$ cat src/rtl/mru_tracker.sv
// mru_tracker: most-recently-used list of the last DEPTH distinct words seen
// on a qualified data stream. Entry 0 is the newest, entry DEPTH-1 the oldest.
//
// Ports:
//   clk_in          - clock, all state on rising edge
//   reset_n_in      - asynchronous active-low reset
//   data_in         - incoming data word
//   data_valid_in   - data_in is sampled only when high
//   flush_in        - synchronous clear of the list and the capture stage
//   out_data        - entry k at [k*DATA_W +: DATA_W], k=0 newest
//   out_valid       - bit k set when entry k holds data (thermometer code)
//   hit_out         - pulse: processed word matched a valid entry
//   hit_idx_out     - pre-update index of the matching entry, held until next hit
//   miss_out        - pulse: processed word was new
//   evict_out       - pulse: a miss pushed a valid word out of the last slot
//   evict_data_out  - evicted word, held until next eviction
//   count_out       - number of valid entries
module mru_tracker #(
  parameter int unsigned DATA_W = 8,
  parameter int unsigned DEPTH  = 4,
  localparam int unsigned IDX_W = $clog2(DEPTH),
  localparam int unsigned CNT_W = $clog2(DEPTH + 1)
) (
  input  logic                     clk_in,
  input  logic                     reset_n_in,
  input  logic [DATA_W-1:0]        data_in,
  input  logic                     data_valid_in,
  input  logic                     flush_in,
  output logic [DEPTH*DATA_W-1:0]  out_data,
  output logic [DEPTH-1:0]         out_valid,
  output logic                     hit_out,
  output logic [IDX_W-1:0]         hit_idx_out,
  output logic                     miss_out,
  output logic                     evict_out,
  output logic [DATA_W-1:0]        evict_data_out,
  output logic [CNT_W-1:0]         count_out
);

  // Capture stage
  logic [DATA_W-1:0] stage_data;
  logic              stage_vld;

  // Next-state values for the registered outputs
  logic [DEPTH*DATA_W-1:0] data_nxt;
  logic [DEPTH-1:0]        valid_nxt;
  logic                    hit_nxt;
  logic [IDX_W-1:0]        hit_idx_nxt;
  logic                    miss_nxt;
  logic                    evict_nxt;
  logic [DATA_W-1:0]       evict_data_nxt;
  logic [CNT_W-1:0]        count_nxt;

  // Update-stage decode
  logic [DEPTH-1:0] match;
  logic [DEPTH-1:0] shift;
  logic [IDX_W-1:0] match_idx;
  logic             proc;
  logic             is_hit;
  logic             is_miss;
  logic             pend;

  // Capture stage: flush drops whatever is being captured this cycle
  always_ff @(posedge clk_in or negedge reset_n_in) begin
    if (!reset_n_in) begin
      stage_data <= '0;
      stage_vld  <= 1'b0;
    end else begin
      stage_data <= data_in;
      stage_vld  <= data_valid_in & ~flush_in;
    end
  end

  // Match against valid entries only; entries are distinct so at most one hits
  always_comb begin
    match     = '0;
    match_idx = '0;
    for (int k = 0; k < int'(DEPTH); k++) begin
      match[k] = out_valid[k] && (out_data[k*DATA_W +: DATA_W] == stage_data);
      if (match[k]) match_idx = IDX_W'(k);
    end
  end

  assign proc    = stage_vld & ~flush_in;
  assign is_hit  = proc & (|match);
  assign is_miss = proc & ~(|match);

  // Entry k (k>=1) takes entry k-1 on a miss, or on a hit at index >= k
  always_comb begin
    shift = '0;
    pend  = is_miss;
    for (int k = int'(DEPTH) - 1; k >= 1; k--) begin
      pend     = pend | (is_hit & match[k]);
      shift[k] = pend;
    end
  end

  // List update and reporting
  always_comb begin
    data_nxt       = out_data;
    valid_nxt      = out_valid;
    hit_nxt        = 1'b0;
    hit_idx_nxt    = hit_idx_out;
    miss_nxt       = 1'b0;
    evict_nxt      = 1'b0;
    evict_data_nxt = evict_data_out;
    count_nxt      = count_out;

    if (flush_in) begin
      data_nxt  = '0;
      valid_nxt = '0;
      count_nxt = '0;
    end else if (proc) begin
      data_nxt[0 +: DATA_W] = stage_data;
      for (int k = 1; k < int'(DEPTH); k++) begin
        if (shift[k]) data_nxt[k*DATA_W +: DATA_W] = out_data[(k-1)*DATA_W +: DATA_W];
      end
      if (is_hit) begin
        hit_nxt     = 1'b1;
        hit_idx_nxt = match_idx;
      end else begin
        miss_nxt  = 1'b1;
        valid_nxt = {out_valid[DEPTH-2:0], 1'b1};
        if (out_valid[DEPTH-1]) begin
          evict_nxt      = 1'b1;
          evict_data_nxt = out_data[(DEPTH-1)*DATA_W +: DATA_W];
        end else begin
          count_nxt = count_out + CNT_W'(1);
        end
      end
    end
  end

  // Output registers
  always_ff @(posedge clk_in or negedge reset_n_in) begin
    if (!reset_n_in) begin
      out_data       <= '0;
      out_valid      <= '0;
      hit_out        <= 1'b0;
      hit_idx_out    <= '0;
      miss_out       <= 1'b0;
      evict_out      <= 1'b0;
      evict_data_out <= '0;
      count_out      <= '0;
    end else begin
      out_data       <= data_nxt;
      out_valid      <= valid_nxt;
      hit_out        <= hit_nxt;
      hit_idx_out    <= hit_idx_nxt;
      miss_out       <= miss_nxt;
      evict_out      <= evict_nxt;
      evict_data_out <= evict_data_nxt;
      count_out      <= count_nxt;
    end
  end

endmodule

$ cat config.mk
export PLATFORM = ihp-sg13g2
export DESIGN_NAME = mru_tracker
export DESIGN_NICKNAME = d
export VERILOG_FILES = /design/src/rtl/mru_tracker.sv
export SDC_FILE = /design/constraint.sdc
export NUM_CORES = 1
export LEC_CHECK = 0
export BUFFER_PORTS_ARGS = -buffer_cell sg13g2_buf_4
export CAP_MARGIN = 10
export CELL_PAD_IN_SITES_DETAIL_PLACEMENT = 1
export CELL_PAD_IN_SITES_GLOBAL_PLACEMENT = 1
export CORE_ASPECT_RATIO = 0.7
export CORE_MARGIN = 20
export CORE_UTILIZATION = 30
export DETAILED_ROUTE_END_ITERATION = 16
export GPL_TIMING_DRIVEN = 0
export PLACE_DENSITY = 0.69
export SLEW_MARGIN = 20
export SYNTH_ARGS = -nofsm -noshare
export SYNTH_HDL_FRONTEND = slang
export SYNTH_SLANG_ARGS = --single-unit
$ cat constraint.sdc
create_clock -name clk_in -period 2.5 [get_ports clk_in]
set_clock_uncertainty 0.05 [all_clocks]
set_input_delay 0 -clock clk_in [delete_from_list [all_inputs] [get_ports clk_in]]
set_output_delay 0 -clock clk_in [all_outputs]
set_load 0.03 [all_outputs]
==> impl_metrics.py, run 1 <==
metrics = {
    "sta": {
        "hold_viol": 0,
        "fin_setup_tns_ps": 0,
        "drv_slew": 0,
        "relSlewSlack": 0.879,
        "final.setup.worst_slack_ps": 639,
        "worstMarginPinSlew_ps": 303,
        "setup_viol_count_final": 0,
        "fmax_mhz": 537,
        "rsz0062_at_grt": "no",
        "period_needed_ps": 1860,
        "min_period_over_period": 0.744,
        "drv_fanout": 1,
    },
    "placement": {
        "dpl_cell_area_sq_um": 6450,
        "dp_hpwl_microns": 10500,
        "place.gp.congestion": 0.497,
        "numPortBuffers": 62,
        "place_inst": 360,
        "place_ws_ps": 609,
    },
    "clock_network": {
        "cts_buffers": 17,
        "ctsResizeCount": 0,
        "cts_root_buf": "buf_8",
        "htree_levels": 4,
        "numClockSinks": 61,
        "tritoncts": "done",
        "cts.path.max_buffers": 2,
        "post-cts-setup-buffers": 0,
        "clkTransAtPathRegs_ps": 30,
        "clock_latency_ps": 300,
    },
    "yosys": {
        "synth_common_cells": "dfrbpq_1, nor2b_1, mux2_1",
        "ys_top_cells_by_area": "dfrbpq_1, mux2_1, nor2b_1",
        "ys_seq_area_frac": 0.553,
        "syn_inst": 278,
        "synth.most_common_cell": "dfrbpq_1",
        "synth.net_count": 290,
        "ys.flop_type": "dfrbpq_1",
        "yosys.area.top_type": "dfrbpq_1",
        "syn-cell-area_sq_um": 5410,
        "yosys.cell_types.count": 27,
        "yosys_warnings": 1,
        "synth_top_area_share": 0.553,
        "syn_area_per_cell_sq_um": 19.4,
        "ys_ff_latch": 61,
    },
    "power_and_ir_drop": {
        "combPwrFrac": 0.048,
        "p_leak_nw": 666,
        "swShare": 0.163,
        "seqPwrFrac": 0.481,
        "switching_power_mw": 0.460,
        "pwr-share-clk": 0.471,
        "peakVddDrop_mv": 10.9,
        "p_int_mw": 2.36,
        "power.density_nw_per_um2": 383,
    },
    "worst_setup_path": {
        "r2r_setup_slack_ps": 640,
        "crit_fanout": 8,
        "worstSetupPathType": "flip-flop to flip-flop",
        "critPathCaptureType": "flip-flop",
        "cp.required_ps": 2630,
        "cp-start-kind": "flip-flop",
        "ff2ff_path_depth": 8,
        "critical_path_arrival_ps": 1990,
    },
    "floorplanning": {
        "dieWidth_microns": 200,
        "rows": 29,
        "initial_core_util": 0.309,
        "taps": 0,
        "ios": 64,
        "design.die.area_sq_um": 30500,
        "core_area_sq_um": 17500,
        "die_y_microns": 152,
    },
    "route": {
        "wl_microns": 13600,
        "drt-vias-per-instance": 5.88,
        "drc_errors": 0,
        "drt_iter0_drc": 69,
        "ant_nets": 0,
        "wl_per_cell_microns": 35.0,
        "firstDrtPassIters": 4,
        "vias": 2289,
    },
    "cells_and_area": {
        "drive_above_1_share": 0.231,
        "diodes": 0,
        "areaGrowthSynthToFinish_pct": 36.2,
        "fin_nets": 400,
        "fin_cells": 389,
        "num-fill-cells": 1140,
        "design_area_sq_um": 7360,
    },
    "worst_hold_path": {
        "hp-class": "input pin to flip-flop",
        "min_path_cells": 3,
    },
    "global_route": {
        "antenna_found_initial": 0,
        "grt_overflow": 0,
        "gr-usage-all-layers": 0.0622,
        "grt_max_degree": 17,
        "grt_pass1_vias": 2602,
        "grt_pass1_wl_microns": 20100,
    },
    "flow_run": {
        "maxCapViolCount": 0,
    },
    "run_status": {
        "failed_checks": "fanout limit",
        "status": "finished, violations left",
    },
}
-- routing by layer --
| layer | GRT usage | vias to the layer above | wire, microns |
|---|---|---|---|
| Metal1 | - | 1215 | - |
| Metal2 | 0.133 | 1064 | 6460 |
| Metal3 | 0.116 | 10 | 7110 |
| Metal4 | 0 | 0 | 36 |
| Metal5 | 0 | - | 0 |
-- power groups by stage --
stage	Combinational [mW]	Sequential, mW	Clock, mW
2_1_floorplan	0.0539	1.38	0
3_3_place_gp	0.116	1.37	0
3_5_place_dp	0.127	1.37	0
4_1_cts	0.137	1.36	1.35
5_1_grt	0.146	1.36	1.39
6_report	0.134	1.36	1.33
-- final cells by class --
type	count	area [sq um]	share of cell area
Multi-Input combinational cell	202	2300	0.313
Inverter	3	16.3	0.00222
Buffer	12	99.8	0.0136
Clock inverter	3	16.3	0.00222
Clock buffer	17	749	0.102
Sequential cell	61	2990	0.406
Timing Repair Buffer	91	1190	0.162
-- flip-flops by register name (all words and copies together) (netlist names) --
name and flops:
stage_vld 1, count_out 3, evict_data_out 8, stage_data 8, miss_out 1, out_data 32
evict_out 1, hit_out 1, out_valid 4, hit_idx_out 2
-- final timing paths --
path                                       startpoint                            end
max                           stage_data[4]$_DFF_PN0_  evict_data_out[6]$_DFFE_PN0P_
min reg2reg                hit_idx_out[0]$_DFFE_PN0P_     hit_idx_out[0]$_DFFE_PN0P_
max in group asynchronous                  reset_n_in  evict_data_out[6]$_DFFE_PN0P_
max reg2reg                   stage_data[4]$_DFF_PN0_  evict_data_out[6]$_DFFE_PN0P_
min                                          flush_in       out_valid[2]$_DFFE_PN0P_
min in group asynchronous                  reset_n_in       out_data[22]$_DFFE_PN0P_
-- critical path, cell delays in order, from the launching register on --
cell and delay (ps):
dfrbpq_1 280, xnor2_1 140, nand4_1 270, or3_1 230, nor2b_2 130, nand3_1 60
buf_2 110, buf_1 250, mux2_1 220
-- cells by family after synthesis --
group,Yosys count,synth area share
muxes,30,0.101
buffers and inverters,15,0.0215
xor gates and xnor gates,32,0.0859
DFF,61,0.553
AOI/OAI and AO/OA,32,0.0557
and+or+nand+nor,108,0.184
-- layout by cell type (no fill, tap or decap), drive strengths merged --
cell         count
dlygate4sd3      9
a21oi           11
and2             8
dfrbpq          61
inv              6
nand2           22
nand4            6
mux2            30
nor2            10
buf            111
o21ai           21
nor4             3
or3              2
nand3            5
xor2            14
xnor2           18
nor3             7
or2              2
and4             2
nand2b           9
nor2b           32
-- through the flow --
| stage | util | power, mW | hold WS [ps] |
|---|---|---|---|
| floorplan | - | 1.43 | -17.8 |
| global placement | 0.360 | 1.49 | 42.0 |
| CTS | 0.420 | 2.85 | 33.0 |
| detailed placement | 0.368 | 1.50 | 42.2 |
| global route | 0.420 | 2.90 | 38.0 |
| finish | 0.420 | 2.82 | 23.5 |
-- what timing repair did --
action                                  4_1_cts  5_1_grt
hold buffers                                  9        0
endpoints found under the hold margin         9        0
endpoints found under the setup margin        0        0
Note: power is estimated with default switching activity, not from simulation.
==> run 2: changes to the inputs <==
==> constraint.sdc (replaced) <==
create_clock -name clk_in -period 1.8 [get_ports clk_in]
set_clock_uncertainty 0.05 [all_clocks]
set_input_delay 0 -clock clk_in [delete_from_list [all_inputs] [get_ports clk_in]]
set_output_delay 0 -clock clk_in [all_outputs]
set_load 0.03 [all_outputs]
==> run 2 against run 1 <==
  * The run still ends with fanout limit unresolved
  * Clock power increased by 39%
  * Sequential power increased by 39%
  * Count of clock-buffer cells in the layout unchanged
  * Critical path type unchanged
  * Hold slack improved by 0.80 ps
  * Routed wire length about the same
  * Flip-flop and latch count unchanged
  * Die area unchanged
  * Global-route usage unchanged
==> impl_metrics.py, run 2 (synthesis gave the netlist of run 1 again) <==
metrics = {
    "worst_setup_path": {
        "crit_buf_inv": 3,
        "cpPeakStageDelay_ps": 290,
        "cp_slowest_cell": "dfrbpq_1",
        "critPathCaptureType": "flip-flop",
        "cp.required_ps": 1930,
        "cp_top_family": "simple AND/OR/NAND/NOR gates",
        "crit_chain": "xnor2_1 > nand4_1 > buf_4 > or3_1 > nor2b_2 > nand3_1 > buf_2 > buf_2 > mux2_1",
        "critical_path_arrival_ps": 1800,
        "crit_fanout": 8,
        "cp-start-kind": "flip-flop",
        "crit_path_frequent_cell": "buf_2",
        "worstSetupPathType": "flip-flop to flip-flop",
    },
    "floorplanning": {
        "die_y_microns": 152,
        "rows": 29,
        "taps": 0,
        "dieWidth_microns": 200,
        "core_area_sq_um": 17500,
        "initial_core_util": 0.309,
        "ios": 64,
        "design.die.area_sq_um": 30500,
    },
    "route": {
        "wl_per_cell_microns": 34.8,
        "wl_metal2_microns": 6430,
        "drt-vias-per-instance": 5.89,
        "firstDrtPassIters": 4,
        "wl_metal3_microns": 7110,
        "top_layer_used": "Metal4",
        "dr_wl_metal4_microns": 68,
        "drt_iter0_drc": 61,
        "wl_microns": 13600,
        "drc_errors": 0,
        "vias": 2303,
        "ant_nets": 0,
    },
    "global_route": {
        "grt_overflow": 0,
        "grt_pass1_vias": 2603,
        "gr-usage-all-layers": 0.0622,
        "antenna_found_initial": 0,
        "grt_max_degree": 17,
        "grt_pass1_wl_microns": 20100,
    },
    "worst_hold_path": {
        "hp-class": "input pin to flip-flop",
    },
    "clock_network": {
        "numClockSinks": 61,
        "cts_root_buf": "buf_8",
        "htree_levels": 4,
        "cts_buffers": 17,
        "cts.path.max_buffers": 2,
        "clock_latency_ps": 300,
        "tritoncts": "done",
        "clkTransAtPathRegs_ps": 30,
    },
    "placement": {
        "place_inst": 360,
        "dp_hpwl_microns": 10500,
        "dpl_cell_area_sq_um": 6450,
        "numPortBuffers": 62,
        "place_ws_ps": -91.2,
        "place.gp.congestion": 0.497,
    },
    "sta": {
        "min_period_over_period": 0.929,
        "hold_viol": 0,
        "final.setup.worst_slack_ps": 129,
        "worstMarginPinSlew_ps": 301,
        "setup_viol_count_final": 0,
        "drv_slew": 0,
        "relSlewSlack": 0.880,
        "drv_fanout": 1,
        "period_needed_ps": 1670,
        "fmax_mhz": 598,
    },
    "run_status": {
        "status": "finished, violations left",
        "failed_checks": "fanout limit",
    },
    "cells_and_area": {
        "fin_nets": 402,
        "fin_cells": 391,
        "largest_reg_flops": 32,
        "reg_top3": "out_data x32, evict_data_out x8, stage_data x8",
        "design_area_sq_um": 7400,
        "areaGrowthSynthToFinish_pct": 36.8,
        "layout_commonest_cell": "buf_4",
        "largest-register": "out_data",
        "drive_above_1_share": 0.238,
        "final_cell_mix": "buf_4, dfrbpq_1, nor2b_1",
        "final_core_util": 0.422,
        "diodes": 0,
    },
    "power_and_ir_drop": {
        "p_leak_nw": 664,
        "peakVddDrop_mv": 15.2,
        "power.density_nw_per_um2": 531,
    },
    "flow_run": {
        "maxCapViolCount": 0,
    },
}
==> run 2: worst register-to-register path: cells and delay by family (launching register included) <==
family	cells	stage delay, ps
mux	1	190
simple gates	4	490
xor+xnor	1	140
flops	1	290
buf+inv	3	400
==> run 2: path summary, 6_finish.rpt <==
| check | startpoint | end | slack [ps] | depth (start not counted) |
|---|---|---|---|---|
| worst max-delay path | stage_data[3]$_DFF_PN0_ | evict_data_out[2]$_DFFE_PN0P_ | 130 | 9 |
| worst min-delay path | flush_in | out_valid[2]$_DFFE_PN0P_ | 20 | 3 |
| worst max register to register | stage_data[3]$_DFF_PN0_ | evict_data_out[2]$_DFFE_PN0P_ | 130 | 9 |
| worst min register to register | hit_idx_out[0]$_DFFE_PN0P_ | hit_idx_out[0]$_DFFE_PN0P_ | 260 | 2 |
| max in group asynchronous | reset_n_in | out_data[20]$_DFFE_PN0P_ | 1050 | 4 |
| min in group asynchronous | reset_n_in | out_data[28]$_DFFE_PN0P_ | 50 | 2 |
==> run 2: area by class of cell <==
cell class,instances,area (sq um)
Clock buffer,17,749
Sequential cell,61,2990
Timing Repair Buffer,93,1220
Fill cell,1139,10100
Buffer,12,99.8
Clock inverter,3,16.3
Inverter,3,16.3
Multi-Input combinational cell,202,2300
==> run 2: metal layers <==
layer	global-route usage	vias up
Metal4	0	0
Metal1	-	1216
Metal5	0	-
Metal3	0.116	15
Metal2	0.133	1072
==> run 2: per-stage QoR <==
step / TNS [ps] / hold WS (ps) / power (mW)
5_1_grt: -11.5 / 38.0 / 4.03
2_1_floorplan: 0 / -17.8 / 1.99
3_3_place_gp: 0 / 42.0 / 2.07
4_1_cts: 0 / 33.0 / 3.96
6_report: 0 / 24.3 / 3.93
3_5_place_dp: -580 / 42.2 / 2.08
==> run 2: timing repair <==
item                                   in CTS  in global routing
setup endpoints to repair                   7                 15
setup buffers                               0                  2
endpoints found under the hold margin       9                  0
resized for setup                           1                  0
hold buffers                                9                  0
pin swaps                                   0                  2
==> run 2: report_power, final <==
| part | switching (mW) | internal, mW |
|---|---|---|
| sequential | 0.0274 | 1.86 |
| combinational | 0.0991 | 0.0887 |
| clock | 0.518 | 1.33 |
==> run 3: changes to the inputs <==
==> constraint.sdc (replaced) <==
create_clock -name clk_in -period 1.6 [get_ports clk_in]
set_clock_uncertainty 0.05 [all_clocks]
set_input_delay 0 -clock clk_in [delete_from_list [all_inputs] [get_ports clk_in]]
set_output_delay 0 -clock clk_in [all_outputs]
set_load 0.03 [all_outputs]
==> run 3 against run 2 <==
  * The run still ends with fanout limit unresolved
  * Count of clock-buffer cells in the layout did not move
  * Highest routed layer unchanged
  * Critical endpoint is now out_data[20]$_DFFE_PN0P_
  * Setup slack got worse by 39 ps
  * Final cell count did not move
  * Combinational power rose by 13%
  * Sequential power rose by 13%
==> impl_metrics.py, run 3 (synthesis gave the netlist of run 1 again) <==
metrics = {
    "floorplanning": {
        "initial_core_util": 0.309,
        "taps": 0,
        "die_y_microns": 152,
        "core_area_sq_um": 17500,
        "ios": 64,
        "design.die.area_sq_um": 30500,
        "rows": 29,
        "dieWidth_microns": 200,
    },
    "sta": {
        "drv_fanout": 1,
        "min_period_over_period": 0.944,
        "rsz0062_at_grt": "yes",
        "drv_slew": 0,
        "setup_viol_count_final": 0,
        "hold_viol": 0,
        "worstMarginPinSlew_ps": 300,
        "worst_hold_slack_ps": 29.4,
        "fmax_mhz": 662,
        "relSlewSlack": 0.880,
        "period_needed_ps": 1510,
        "fin_setup_tns_ps": 0,
    },
    "placement": {
        "numPortBuffers": 62,
        "place_inst": 360,
        "dp_hpwl_microns": 10500,
        "place.gp.congestion": 0.497,
    },
    "cells_and_area": {
        "final_core_util": 0.425,
        "reg_top3": "out_data x32, evict_data_out x8, stage_data x8",
        "drive_above_1_share": 0.263,
        "diodes": 0,
        "fin_nets": 402,
        "fin_cells": 391,
        "layout_commonest_cell": "buf_4",
        "largest_reg_flops": 32,
        "final_cell_mix": "buf_4, dfrbpq_1, nor2b_1",
        "areaGrowthSynthToFinish_pct": 37.6,
        "largest-register": "out_data",
    },
    "clock_network": {
        "cts_root_buf": "buf_8",
        "clock_latency_ps": 300,
        "numClockSinks": 61,
        "htree_levels": 4,
        "clkTransAtPathRegs_ps": 30,
        "cts.path.max_buffers": 2,
        "cts_buffers": 17,
        "tritoncts": "done",
    },
    "run_status": {
        "failed_checks": "fanout limit",
        "status": "finished, violations left",
    },
    "worst_setup_path": {
        "worstSetupPathType": "flip-flop to flip-flop",
        "cp.required_ps": 1720,
        "cp-start-kind": "flip-flop",
        "critical_path_arrival_ps": 1640,
        "critPathCaptureType": "flip-flop",
        "crit_fanout": 8,
    },
    "route": {
        "drt-vias-per-instance": 5.92,
        "drt_iter0_drc": 64,
        "ant_nets": 0,
        "wl_per_cell_microns": 35.0,
        "drc_errors": 0,
        "firstDrtPassIters": 4,
        "wl_microns": 13700,
        "vias": 2314,
    },
    "global_route": {
        "grt_pass1_vias": 2609,
        "grt_overflow": 0,
        "grt_max_degree": 17,
        "antenna_found_initial": 0,
        "gr-usage-all-layers": 0.0622,
        "grt_pass1_wl_microns": 20100,
    },
    "power_and_ir_drop": {
        "peakVddDrop_mv": 16.6,
        "p_leak_nw": 663,
        "power.density_nw_per_um2": 594,
        "power_mw": 4.42,
    },
    "worst_hold_path": {
        "hp-class": "input pin to flip-flop",
    },
    "flow_run": {
        "maxCapViolCount": 0,
    },
}
==> run 3: cell type report <==
type,count,area (sq um)
plain buffers,12,105
clock buffers,17,749
clock inverters,3,16.3
fillers,1133,10100
inverters,3,16.3
multi-input cells,202,2310
flip-flops and latches,61,3000
repair buffers,93,1240
==> run 3: worst max-delay path, stage by stage (launching register included) <==
cell and delay, ps:
dfrbpq_2 230, xor2_1 140, nor4_2 190, and4_1 220
nor2_2 80, o21ai_1 120, buf_4 170, mux2_1 180
==> run 3: path summary, 6_finish.rpt <==
check	slack (ps)	cells after the start	start	endpoint
worst max-delay path	90	7	stage_data[3]$_DFF_PN0_	out_data[20]$_DFFE_PN0P_
worst min-delay path	30	3	flush_in	out_valid[2]$_DFFE_PN0P_
worst max register to register	90	7	stage_data[3]$_DFF_PN0_	out_data[20]$_DFFE_PN0P_
worst min register to register	260	2	hit_idx_out[0]$_DFFE_PN0P_	hit_idx_out[0]$_DFFE_PN0P_
max in group asynchronous	860	4	reset_n_in	out_data[20]$_DFFE_PN0P_
min in group asynchronous	40	2	reset_n_in	out_data[28]$_DFFE_PN0P_
==> run 3: through the flow <==
step / setup WS [ps] / cell area (sq um)
6_report: 89.5 / 7440
5_1_grt: -3.96 / 7440
4_1_cts: 9.49 / 7410
3_5_place_dp: -291 / 6450
3_3_place_gp: -33.2 / 6310
2_1_floorplan: 223 / 5410
==> run 3: what timing repair did <==
item | CTS | global route
setup buffers | 2 | 0
endpoints found under the setup margin | 28 | 23
hold buffers | 9 | 0
pin swaps | 2 | 3
hold endpoints to repair | 9 | 0
gates resized for setup | 8 | 6
==> run 3: routing by layer <==
layer	vias to the layer above	wire, microns	GRT usage
Metal4	0	42	0
Metal2	1080	6550	0.133
Metal5	-	0	0
Metal1	1217	-	-
Metal3	17	7090	0.117
==> run 3: power by group <==
part	internal (mW)	switching [mW]
logic	0.100	0.112
registers	2.10	0.0311
clock network	1.50	0.580
